[src/rtl/byte_serial_wide_adder_pkg.sv]
// Shared types and constants for the byte-serial wide adder.
package byte_serial_wide_adder_pkg;

    localparam int unsigned BYTE_W = 8;

    typedef enum logic [1:0] {
        IDLE  = 2'd0,
        RUN   = 2'd1,
        FLUSH = 2'd2,
        DONE  = 2'd3
    } state_e;

endpackage

[src/rtl/byte_serial_wide_adder_ks8.sv]
// Registered 8-bit Kogge-Stone adder: sum and carry-out are captured on the clock edge.
module byte_serial_wide_adder_ks8
    import byte_serial_wide_adder_pkg::*;
(
    input  logic              clk,
    input  logic              rst,
    input  logic [BYTE_W-1:0] a_i,
    input  logic [BYTE_W-1:0] b_i,
    input  logic              ci_i,
    output logic [BYTE_W-1:0] sum_o,
    output logic              co_o
);

    localparam int unsigned LVLS = 3;

    logic [BYTE_W-1:0] g [LVLS+1];
    logic [BYTE_W-1:0] p [LVLS+1];
    logic [BYTE_W:0]   c;
    logic [BYTE_W-1:0] sum_d;
    logic [BYTE_W-1:0] sum_q;
    logic              co_q;

    // Parallel-prefix group generate/propagate; carry-in folded in at the end.
    always_comb begin
        g = '{default: '0};
        p = '{default: '0};
        c = '0;
        g[0] = a_i & b_i;
        p[0] = a_i ^ b_i;
        for (int unsigned l = 0; l < LVLS; l++) begin
            for (int unsigned i = 0; i < BYTE_W; i++) begin
                if (i >= (32'd1 << l)) begin
                    g[l+1][i] = g[l][i] | (p[l][i] & g[l][i-(32'd1 << l)]);
                    p[l+1][i] = p[l][i] & p[l][i-(32'd1 << l)];
                end else begin
                    g[l+1][i] = g[l][i];
                    p[l+1][i] = p[l][i];
                end
            end
        end
        c[0] = ci_i;
        for (int unsigned i = 0; i < BYTE_W; i++) begin
            c[i+1] = g[LVLS][i] | (p[LVLS][i] & ci_i);
        end
        sum_d = p[0] ^ c[BYTE_W-1:0];
    end

    always_ff @(posedge clk) begin
        if (rst) begin
            sum_q <= '0;
            co_q  <= 1'b0;
        end else begin
            sum_q <= sum_d;
            co_q  <= c[BYTE_W];
        end
    end

    assign sum_o = sum_q;
    assign co_o  = co_q;

endmodule

[src/rtl/byte_serial_wide_adder.sv]
// Multi-byte add/subtract sequencer: streams operands LSB-first through the registered
// 8-bit adder, chains carries byte to byte and reassembles the wide result.
module byte_serial_wide_adder
    import byte_serial_wide_adder_pkg::*;
#(
    parameter int unsigned NBYTES = 4
) (
    input  logic                   clk,
    input  logic                   rst,
    input  logic                   in_valid,
    output logic                   in_ready,
    input  logic [BYTE_W*NBYTES-1:0] in_a,
    input  logic [BYTE_W*NBYTES-1:0] in_b,
    input  logic                   in_ci,
    input  logic                   in_sub,
    output logic                   out_valid,
    input  logic                   out_ready,
    output logic [BYTE_W*NBYTES-1:0] out_sum,
    output logic                   out_co,
    output logic                   out_ovf
);

    localparam int unsigned W    = BYTE_W * NBYTES;
    localparam int unsigned IDXW = $clog2(NBYTES);

    state_e            state_q;
    logic [IDXW-1:0]   idx_q;
    logic [W-1:0]      a_q;
    logic [W-1:0]      b_q;
    logic              ci_q;
    logic              sub_q;
    logic [W-1:0]      sum_q;
    logic              co_q;
    logic              ovf_q;
    logic              valid_q;

    logic [W-1:0]      a_sh;
    logic [W-1:0]      b_sh;
    logic [BYTE_W-1:0] ks_a;
    logic [BYTE_W-1:0] ks_b;
    logic              ks_ci;
    logic [BYTE_W-1:0] ks_sum;
    logic              ks_co;

    // Byte select for the adder; inputs parked at zero outside RUN.
    always_comb begin
        a_sh  = '0;
        b_sh  = '0;
        ks_a  = '0;
        ks_b  = '0;
        ks_ci = 1'b0;
        if (state_q == RUN) begin
            a_sh  = a_q >> {idx_q, 3'b000};
            b_sh  = b_q >> {idx_q, 3'b000};
            ks_a  = a_sh[BYTE_W-1:0];
            ks_b  = b_sh[BYTE_W-1:0];
            ks_ci = (idx_q == '0) ? ci_q : ks_co;
        end
    end

    byte_serial_wide_adder_ks8 u_ks8 (
        .clk   (clk),
        .rst   (rst),
        .a_i   (ks_a),
        .b_i   (ks_b),
        .ci_i  (ks_ci),
        .sum_o (ks_sum),
        .co_o  (ks_co)
    );

    // Sequencer; the adder output lags its inputs by one edge, so byte k lands at E(k+2).
    always_ff @(posedge clk) begin
        if (rst) begin
            state_q <= IDLE;
            idx_q   <= '0;
            a_q     <= '0;
            b_q     <= '0;
            ci_q    <= 1'b0;
            sub_q   <= 1'b0;
            sum_q   <= '0;
            co_q    <= 1'b0;
            ovf_q   <= 1'b0;
            valid_q <= 1'b0;
        end else begin
            case (state_q)
                IDLE: begin
                    if (in_valid) begin
                        a_q     <= in_a;
                        b_q     <= in_sub ? ~in_b : in_b;
                        ci_q    <= in_sub ^ in_ci;
                        sub_q   <= in_sub;
                        idx_q   <= '0;
                        state_q <= RUN;
                    end
                end
                RUN: begin
                    for (int unsigned j = 1; j < NBYTES; j++) begin
                        if (idx_q == IDXW'(j)) begin
                            sum_q[(j-1)*BYTE_W +: BYTE_W] <= ks_sum;
                        end
                    end
                    idx_q <= idx_q + 1'b1;
                    if (idx_q == IDXW'(NBYTES-1)) begin
                        state_q <= FLUSH;
                    end
                end
                FLUSH: begin
                    sum_q[W-1 -: BYTE_W] <= ks_sum;
                    co_q    <= ks_co ^ sub_q;
                    ovf_q   <= (a_q[W-1] == b_q[W-1]) && (ks_sum[BYTE_W-1] != a_q[W-1]);
                    valid_q <= 1'b1;
                    idx_q   <= '0;
                    state_q <= DONE;
                end
                DONE: begin
                    if (out_ready) begin
                        valid_q <= 1'b0;
                        state_q <= IDLE;
                    end
                end
                default: state_q <= IDLE;
            endcase
        end
    end

    assign in_ready  = (state_q == IDLE);
    assign out_valid = valid_q;
    assign out_sum   = sum_q;
    assign out_co    = co_q;
    assign out_ovf   = ovf_q;

endmodule

[config.mk]
export PLATFORM = ihp-sg13g2
export DESIGN_NAME = byte_serial_wide_adder
export DESIGN_NICKNAME = d
export VERILOG_FILES = /design/src/rtl/byte_serial_wide_adder_pkg.sv /design/src/rtl/byte_serial_wide_adder_ks8.sv /design/src/rtl/byte_serial_wide_adder.sv
export SDC_FILE = /design/constraint.sdc
export NUM_CORES = 1
export LEC_CHECK = 0
export BUFFER_PORTS_ARGS = -buffer_cell sg13g2_buf_2
export CAP_MARGIN = 30
export CORE_UTILIZATION = 51
export CTS_BUF_LIST = sg13g2_buf_16
export CTS_CLUSTER_DIAMETER = 200
export DETAILED_ROUTE_END_ITERATION = 8
export GPL_ROUTABILITY_DRIVEN = 0
export PLACE_DENSITY = 0.87
export REMOVE_ABC_BUFFERS = 1
export SETUP_SLACK_MARGIN = 0.05
export SYNTH_ARGS = -nofsm -noshare
export SYNTH_HDL_FRONTEND = slang
export SYNTH_SLANG_ARGS = --single-unit
[constraint.sdc]
create_clock -name clk -period 1.4 [get_ports clk]
set_input_delay 0.28 -clock clk [delete_from_list [all_inputs] [get_ports clk]]
set_output_delay 0.28 -clock clk [all_outputs]
set_load 0.1 [all_outputs]
* Word level (Yosys, flattened, before mapping)
Index checks and enable logic that the tools add are counted.
** Storage, ports and cells
- Bits in latches :: 0
- Memory bits (read-only) :: 0
- Bits in registers :: 114
- Output and inout bits :: 36
- Logic and storage cells :: 127
- RAM bits :: 0
- Memories kept :: 0
** Cells by class
- Multiplexer cells :: 13
- Divide/modulo/power cells :: 0
- Order comparisons :: 0
- Multipliers :: 0
- Shift-type cells :: 2
- Add/sub/neg operators :: 1
- Equality and inequality tests :: 11
- Bitwise gates (word level) :: 73
- Reduce and logical (&&, ||, !) cells :: 12
** Operators by type and width (count)
- $shr A32 B5 Y8 :: 2
- $and A1 B1 Y1 :: 42
- $mux W32 :: 1
- $not A32 Y32 :: 1
- $or A1 B1 Y1 :: 25
- $mux W8 :: 2
- $xor A8 B8 Y8 :: 2
- $reduce_and A2 Y1 :: 6
- $and A8 B8 Y8 :: 1
- $eq A2 B2 Y1 const B :: 4
- $mux W2 :: 4
- $pmux W2 S4 :: 1
- $pmux W2 S3 :: 1
- $eq A2 B1 Y1 const B :: 2
- $logic_not A2 Y1 :: 2
- $ne A2 B2 Y1 const B :: 2
- $mux W1 :: 3
- $reduce_and A3 Y1 :: 1
- $reduce_bool A3 Y1 :: 1
- $add A2 B1 Y2 const B :: 1
- $ne A2 B1 Y1 const B :: 1
- $pmux W1 S2 :: 1
- $reduce_bool A2 Y1 :: 1
- $xor A1 B1 Y1 :: 2
- other kinds (3) :: 3

* Longest topological paths before layout
Gate-level depths: netlist of the first run.
- Depth after elaboration :: 10
- Gate-level depth with buffers :: 9

* By module
From an unflattened synthesis of the first run, not the netlist that was laid out.
** Unflattened totals
- Cells, all modules :: 659
- Area, all modules :: 11671.9 um^2
** Modules (own cells, without submodules)
- byte_serial_wide_adder :: cells an instance 567, sequential area each 5143.8 um^2, area each 10441.8 um^2, times used 1
- byte_serial_wide_adder_ks8 :: cells an instance 92, sequential area each 440.9 um^2, area each 1230.1 um^2, times used 1

* Worst setup path after synthesis of the first run
No wires, ideal clock.
- Kind :: flip-flop to flip-flop
- Start point :: register state_q[1]
- End point :: register sub_q
- Buffers on the path :: 4
- Stages on the path, launching flop included :: 9
- Data required time :: 1.274 ns
- Period minus slack after synthesis :: 1.803 ns
- Arrival :: 1.677 ns
- Path slack :: -0.403 ns
- Cell sequence :: dfrbpq_1 > buf_1 > nor2_1 > and2_1 > buf_1 > buf_2 > buf_1 > nand2_1 > a21oi_1
** On the way
- Cells in the longest elaborated chain, start to end :: 2
** Ends and longest elaborated chain
- start, declared :: RTL line byte_serial_wide_adder.sv:26 : state_e state_q;
- start signal, assigned :: RTL line byte_serial_wide_adder.sv:74 : state_q <= IDLE;
- start signal, assigned :: RTL line byte_serial_wide_adder.sv:93 : state_q <= RUN;
- start signal, assigned :: RTL line byte_serial_wide_adder.sv:104 : state_q <= FLUSH;
- $logic_not A2 Y1
- via in_ready :: RTL line byte_serial_wide_adder.sv:11 : output logic in_ready,
- $reduce_and A2 Y1 (no line)
- end signal, assigned :: RTL line byte_serial_wide_adder.sv:91 : sub_q <= in_sub;
- end, declared :: RTL line byte_serial_wide_adder.sv:31 : logic sub_q;
The timed path passes the listed nets, and every way through them passes these cells.
A chain may end at the register's enable or synchronous reset.

* Final worst setup path of the first run
- Start point :: register idx_q[0]
- End point :: register u_ks8.sum_q[7], in the netlist u_ks8.sum_o[7]
** On the way
- Cells in the longest elaborated chain, start to end :: 10
** Ends and longest elaborated chain
- start, declared :: RTL line byte_serial_wide_adder.sv:27 : logic [IDXW-1:0] idx_q;
- start signal, assigned :: RTL line byte_serial_wide_adder.sv:102 : idx_q <= idx_q + 1'b1;
- $shr A32 B5 Y8 (on tied branches) :: RTL line byte_serial_wide_adder.sv:53, byte_serial_wide_adder.sv:54
- $mux W8 :: RTL line byte_serial_wide_adder.sv:52 : if (state_q == RUN) begin
- $xor A8 B8 Y8 or $and A8 B8 Y8 (tied branches) :: RTL line byte_serial_wide_adder_ks8.sv:29, byte_serial_wide_adder_ks8.sv:28
- $and A1 B1 Y1 (on tied branches) :: RTL line byte_serial_wide_adder_ks8.sv:33, byte_serial_wide_adder_ks8.sv:34
- $or A1 B1 Y1 or $and A1 B1 Y1 (tied branches) :: RTL line byte_serial_wide_adder_ks8.sv:33 : g[l+1][i] = g[l][i] | (p[l][i] & g[l][i-(32'd1 << l)]);
- $and A1 B1 Y1 or $or A1 B1 Y1 (tied branches) :: RTL line byte_serial_wide_adder_ks8.sv:33
- $or A1 B1 Y1 or $and A1 B1 Y1 (tied branches) :: RTL line byte_serial_wide_adder_ks8.sv:33
- $or A1 B1 Y1 :: RTL line byte_serial_wide_adder_ks8.sv:33
- $or A1 B1 Y1 :: RTL line byte_serial_wide_adder_ks8.sv:43 : c[i+1] = g[LVLS][i] | (p[LVLS][i] & ci_i);
- $xor A8 B8 Y8 (*) :: RTL line byte_serial_wide_adder_ks8.sv:45 : sum_d = p[0] ^ c[BYTE_W-1:0];
- end signal, assigned :: RTL line byte_serial_wide_adder_ks8.sv:53 : sum_q <= sum_d;
- end, declared :: RTL line byte_serial_wide_adder_ks8.sv:20 : logic [BYTE_W-1:0] sum_q;
Mark *: on every way between the ends. The rest lies on a longest branch, timed or not.

==> key figures, run 1 <==
Flow run
  – Max_cap viols: 0

Detailed routing
  – Post-Route WL: approximately 27000 um
  – Wire length on Metal2: roughly 14000 um
  – DR vias: approximately 5600
  – 1st-pass router iterations: 5
  – Metal4 WL: 2180 um
  – Top sig layer: Metal5
  – Vias per cell: 5.91
  – Post-DR wirelength/cell: 28.3 um
  – Drt drc: 0
  – Metal3 wirelength from detailed routing: 10600 um
  – DR iter-0 viols: approximately 530
  – Antenna-violating nets left: 0

Die
  – I/O pins: around 110
  – Core Area: 20100 um^2
  – Rows: 37
  – Initial Util: 52.8%
  – Tap Cells: 0
  – Die height: 179 um
  – Die Area: approximately 32000 um^2
  – Die X: between 150 and 200 um

Yosys
  – Yosys synthesis warning count: 1
  – Synth area leaders: dfrbpq_1, nand2_1, nor2_1, a21oi_1, mux4_1
  – Most numerous cell in the Yosys netlist: nand2_1
  – Ys flop type: dfrbpq_1
  – Post-synth cell types: 27
  – Largest area contributor in the synthesized netlist: dfrbpq_1
  – Yosys top cell area share: 52.7%
  – Sequential share of the synthesized area: about 53%
  – Yosys reg bits: between 100 and 150
  – Cells after Synth: between 600 and 700
  – Top post-synthesis cells by count: nand2_1, dfrbpq_1, nor2_1, a21oi_1, nor3_1
  – Synth Cell Area: between 10000 and 15000 um^2
  – Syn Area/Cell: 16.9 um^2

Clock tree
  – CTS Buffer Depth: 3
  – CTS Sinks: 114
  – Clock Latency Late Sink: 0.28 ns
  – TritonCTS Buffers: 49
  – Clk slew on worst S/H paths: around 0.02 ns
  – CTS root buf: buf_16
  – CTS tree: done
  – Clock H-tree levels: 5

Final layout
  – Area Growth Syn to Fin: 41.8%
  – Final instance area: ~15000 um^2
  – Antenna diode count: 0
  – # nets final: approximately 1000
  – Share of cells above drive strength 1: between 10% and 20%

Timing
  – Post-route minimum period: around 1.6 ns
  – Pins over their fanout limit: 1
  – Final worst slack: -0.177 ns
  – Slew headroom: 90.7%
  – Max-slew violations: 0
  – Achievable clock frequency: 634 MHz
  – Slew @ Worst Pin: between 0.2 and 0.25 ns
  – Final Setup Violations: 6
  – Crit share post-route: 113%
  – Final hold viol count: 0
  – Clock Skews: ~0.0057 ns
  – RSZ-0062 raised after global routing: true

Power and ir drop
  – Pwr dens: approximately 810 nW/um^2
  – Maximum VDD drop: between 10 and 15 mV
  – Total power draw: 0.0122 W
  – Leakage: 454 nW

Critical path
  – Reg2reg setup slack: -0.18 ns
  – CP Data Required Time: between 1.5 and 2 ns
  – CP startpoint kind: flop
  – Crit path arrival time: approximately 1.7 ns
  – Crit path kind: reg2reg
  – Crit-path cells: buf_8 -> mux4_1 -> nor2_2 -> nor2_1 -> a21o_1 -> nand3_1 -> a22oi_1 -> mux2_1
  – CP peak stage delay: 0.27 ns
  – Worst path top cell family by delay: multiplexers
  – Worst-path fanout max: 6
  – Slowest CP cell: mux4_1
  – CP Capture Type: flop
  – CP bufs+invs: 1

Global routing
  – Initial antenna violation count: 0
  – Vias in the first global route: between 5000 and 6000
  – Gr ovfl total: 0
  – Total GRT Usage: between 10 and 15%
  – First-pass GRT wire length: ~40000 um
  – Largest net degree at the start of global routing: 17

Hold path
  – Hold Path Class: in2reg

Outcome
  – Status: finished, violations left
  – Failing checks: max-fanout violations, negative setup slack

Place
  – Area after DPL: around 13000 um^2
  – DP HPWL: 16400 um
  – Buffers on Ports: 105
-- logic make-up (layout without fill, tap and decap cells) --
kind of cell,count (synthesis),in the layout,synth area share [%]
AND/OR/NAND/NOR,309,309,22.7
multiplexers,18,18,6.09
buffers and inverters,53,269,4.79
XOR/XNOR,45,45,6.16
other,1,114,0.0684
AO/OA/AOI/OAI,86,86,7.56
flip-flops,114,114,52.7
-- state kept, by name, indices dropped and copies added (netlist names), 2 cells and up --
name and count:
b_q 32, out_sum 32, a_q 32, idx_q 2
u_ks8.sum_o 8, state_q 2
-- layer usage --
metal	global-route usage, %	vias up
Metal2	30.2	2623
Metal5	0	-
Metal3	15.5	311
Metal1	-	2711
Metal4	0.785	2
-- final timing paths --
kind               startpoint              to  cells after the start
setup / recovery     idx_q[0]  u_ks8.sum_o[7]                      8
hold / removal       in_a[12]         a_q[12]                      3
setup reg to reg     idx_q[0]  u_ks8.sum_o[7]                      8
hold reg to reg   out_sum[31]     out_sum[31]                      2
-- power by group --
part	switching [W]	total, W	internal [W]
registers	0.0000864	0.00469	0.00461
clock network	0.00170	0.00679	0.00509
logic	0.000426	0.000756	0.000329
-- layout by cell type (no fill, tap or decap), drive strengths merged --
cell	Yosys	layout
a22oi	4	4
a21oi	72	72
nor3	45	45
a21o	4	4
nand2	140	140
dfrbpq	114	114
and2	8	8
o21ai	6	6
nand3b	2	2
nor2b	6	6
buf	48	250
mux2	2	2
mux4	16	16
nor2	93	93
inv	5	19
xor2	38	38
nand2b	3	3
nand3	4	4
tiehi	1	114
nand4	2	2
or2	3	3
and3	3	3
xnor2	7	7
-- timing repair --
item	CTS	global route
hold buffers	0	0
gates resized for setup	9	14
pin swaps	9	10
setup buffers	7	6
endpoints found under the setup margin	7	18
-- final cells by class --
type                    count  area, um^2
flip-flops and latches    114        5590
fillers                   780        5030
multi-input cells         458        4530
clock buffers              49        2220
repair buffers            201        1770
tie cells                 114         827
clock inverters            14        76.2
inverters                   5        27.2
-- through the flow --
step	std cells	setup slack, ns	util, %	hold WS [ns]	setup TNS [ns]
final	955	-0.177	75.0	0.172	-0.652
after floorplan	691	-1.12	-	0.271	-74.94
after CTS	951	-0.0544	74.5	0.159	-0.165
after global routing	955	-0.256	75.0	0.159	-1.16
after global placement	881	-0.0412	62.6	0.284	-0.0412
after detailed placement	881	-0.102	62.6	0.288	-0.231
-- worst register-to-register path, stage delays in order, from the launching register on --
cell and delay [ns]:
dfrbpq_2 0.23, buf_8 0.10, mux4_1 0.27, nor2_2 0.07, nor2_1 0.09, a21o_1 0.17
nand3_1 0.14, a22oi_1 0.18, mux2_1 0.19
No activity file was read; power rests on OpenSTA's default activity.
==> inputs of run 2 (changes only) <==
--- a/config.mk
+++ b/config.mk
@@ -7,12 +7,12 @@
 export LEC_CHECK = 0
 export BUFFER_PORTS_ARGS = -buffer_cell sg13g2_buf_2
 export CAP_MARGIN = 30
-export CORE_UTILIZATION = 51
+export CORE_UTILIZATION = 56
 export CTS_BUF_LIST = sg13g2_buf_16
 export CTS_CLUSTER_DIAMETER = 200
 export DETAILED_ROUTE_END_ITERATION = 8
 export GPL_ROUTABILITY_DRIVEN = 0
-export PLACE_DENSITY = 0.87
+export PLACE_DENSITY = 0.9
 export REMOVE_ABC_BUFFERS = 1
 export SETUP_SLACK_MARGIN = 0.05
 export SYNTH_ARGS = -nofsm -noshare
==> constraint.sdc (replaced) <==
create_clock -name clk -period 2 [get_ports clk]
set_input_delay 0.4 -clock clk [delete_from_list [all_inputs] [get_ports clk]]
set_output_delay 0.4 -clock clk [all_outputs]
set_load 0.1 [all_outputs]
==> run 2 against run 1 <==
The flow finishes with violations (max-fanout violations). Clock-buffer cell count did not move. Register-to-register slack improved by 0.36 ns. Global-route usage is 0.89 points higher. Highest routed layer unchanged.
==> key figures, run 2 (same netlist as run 1, synthesis figures left out) <==
Outcome
  – Status: finished, violations left (unchanged)
  – Failing checks: max-fanout violations (was max-fanout violations, negative setup slack)

Power and ir drop
  – Switching portion of total power: 17.9% (was 18.1%)
  – Clock power share: 55.8% (was 55.5%)
  – Pwr dens: 582 nW/um^2 (was 814 nW/um^2)
  – Flop pwr share: 38.6% (was 38.3%)
  – Leakage: 389 nW (was 454 nW)
  – Comb power frac: 5.6% (was 6.2%)
  – Cell-internal power: 0.00698 W (was 0.0100 W)
  – Maximum VDD drop: 7.11 mV (was 10.4 mV)
  – NetSw: 0.00153 W (was 0.00221 W)

Timing
  – Clock Skews: 0.00886 ns (was 0.00574 ns)
  – Max-slew violations: 0 (unchanged)
  – Final hold viol count: 0 (unchanged)
  – Crit share post-route: 91.1% (was 113%)
  – Post-route minimum period: 1.82 ns (was 1.58 ns)
  – Final Setup Violations: 0 (was 6)
  – Slew headroom: 78.5% (was 90.7%)
  – TNS Setup: 0 ns (was -0.652 ns)
  – Achievable clock frequency: 549 MHz (was 634 MHz)
  – Slew @ Worst Pin: 0.540 ns (was 0.232 ns)
  – Final worst slack: 0.178 ns (was -0.177 ns)
  – Pins over their fanout limit: 1 (unchanged)
  – RSZ-0062 raised after global routing: false (was true)

Detailed routing
  – DR iter-0 viols: 401 (was 533)
  – DR vias: 5465 (was 5647)
  – Post-Route WL: 26000 um (was 27000 um)
  – Drt drc: 0 (unchanged)
  – Post-DR wirelength/cell: 28.4 um (was 28.3 um)
  – Antenna-violating nets left: 0 (unchanged)
  – Vias per cell: 5.97 (was 5.91)
  – 1st-pass router iterations: 5 (unchanged)

Global routing
  – Total GRT Usage: 12.1% (was 11.2%)
  – GRT busiest layer: Metal2 (unchanged)
  – First-pass GRT wire length: 39900 um (about the same)
  – Initial antenna violation count: 0 (unchanged)
  – GR Util Metal3: 16.8% (was 15.5%)
  – Largest net degree at the start of global routing: 17 (unchanged)
  – Metal2 global-route usage: 32.1% (was 30.2%)
  – Vias in the first global route: 5587 (was 5520)
  – GR Util Metal4: 1.24% (was 0.785%)
  – Gr ovfl total: 0 (unchanged)

Final layout
  – Share of cells above drive strength 1: 17.4% (was 19.5%)
  – Fillers: 671 (was 780)
  – Reg area: 5580 um^2 (was 5590 um^2)
  – Most common cell after layout, fill and taps aside: nand2_1 (unchanged)
  – Most frequent cells in the layout: nand2_1, dfrbpq_1, tiehi (was nand2_1, buf_2, tiehi)
  – # nets final: 974 (was 1013)
  – Antenna diode count: 0 (unchanged)
  – Area Growth Syn to Fin: 37.8% (was 41.8%)
  – Area taken by multi-input logic gates: 4510 um^2 (was 4530 um^2)

Clock tree
  – Clk slew on worst S/H paths: 0.02 ns (about the same)
  – CTS tree: done (unchanged)
  – Clock H-tree levels: 5 (unchanged)
  – CTS root buf: buf_16 (unchanged)
  – Post-CTS sizing: 0 (was 9)
  – # Post-CTS Setup Buffers: 0 (was 7)
  – CTS Hold Bufs: 0 (unchanged)
  – TritonCTS Buffers: 49 (unchanged)
  – Clock Latency Late Sink: 0.29 ns (was 0.28 ns)
  – CTS Sinks: 114 (unchanged)
  – CTS Buffer Depth: 3 (unchanged)

Die
  – Die X: 173 um (was 179 um)
  – Tap Cells: 0 (unchanged)
  – Initial Util: 56.8% (was 52.8%)
  – Die height: 173 um (was 179 um)
  – Core Area: 18700 um^2 (was 20100 um^2)
  – Rows: 36 (was 37)
  – I/O pins: 106 (unchanged)
  – Die Area: 29800 um^2 (was 32100 um^2)

Critical path
  – Worst-path fanout max: 7 (was 6)
  – CP Data Required Time: 2.16 ns (was 1.56 ns)
  – CP Capture Type: flop (unchanged)
  – Crit path kind: reg2reg (unchanged)
  – CP startpoint kind: flop (unchanged)
  – Crit path arrival time: 1.98 ns (was 1.74 ns)

Place
  – Buffers on Ports: 105 (unchanged)
  – DP HPWL: 15600 um (was 16400 um)
  – Dpl ws: 0.205 ns (was -0.102 ns)

Hold path
  – Hold Path Class: in2reg (unchanged)

Flow run
  – Max_cap viols: 0 (unchanged)
run 2: worst max-delay path, stage by stage, from the launching register on:
cell and delay [ns]:
dfrbpq_1 0.32, buf_1 0.24, mux4_1 0.16, nor2_1 0.07, or2_1 0.15, o21ai_1 0.20, nand3_1 0.20, a22oi_1 0.17
mux2_1 0.19
run 2: power groups by stage:
stage                     clock network, W  logic, W  registers (W)
after detailed placement                 0  0.000428        0.00329
after CTS                          0.00475  0.000460        0.00328
after global placement                   0  0.000417        0.00329
final                              0.00475  0.000479        0.00328
after floorplan                          0  0.000274        0.00328
after global routing               0.00488  0.000522        0.00329
run 2: path summary, 6_finish.rpt:
| check | startpoint | to | slack (ns) | cells past startpoint |
|---|---|---|---|---|
| worst max register to register | idx_q[0] | u_ks8.sum_o[7] | 0.18 | 8 |
| worst min register to register | out_sum[21] | out_sum[21] | 0.30 | 2 |
| worst max-delay path | idx_q[0] | u_ks8.sum_o[7] | 0.18 | 8 |
| worst min-delay path | in_a[19] | a_q[19] | 0.29 | 3 |
run 2: area by class of cell:
cell class                 instances  area share, %
inverter                           5          0.186
clock inverter                    14          0.521
clock buffer                      49           15.2
tie                              114           5.66
multi-input combinational        458           30.8
timing repair buffer             162           9.40
sequential                       114           38.2
run 2: metrics by stage:
stage          instance area [um^2]  utilization, %  total power, W  std cells  hold WS (ns)
2_1_floorplan                 10900               -         0.00356        691         0.271
3_5_place_dp                  12300            65.9         0.00372        853         0.290
3_3_place_gp                  12300            65.9         0.00371        853         0.285
4_1_cts                       14600            78.2         0.00849        916         0.278
5_1_grt                       14600            78.3         0.00869        916         0.285
6_report                      14600            78.3         0.00851        916         0.289
run 2: routing by layer:
layer | vias to the layer above | routed length (um)
Metal1 | 2633 | -
Metal2 | 2524 | 13400
Metal5 | - | 26
Metal3 | 302 | 10400
Metal4 | 6 | 2210
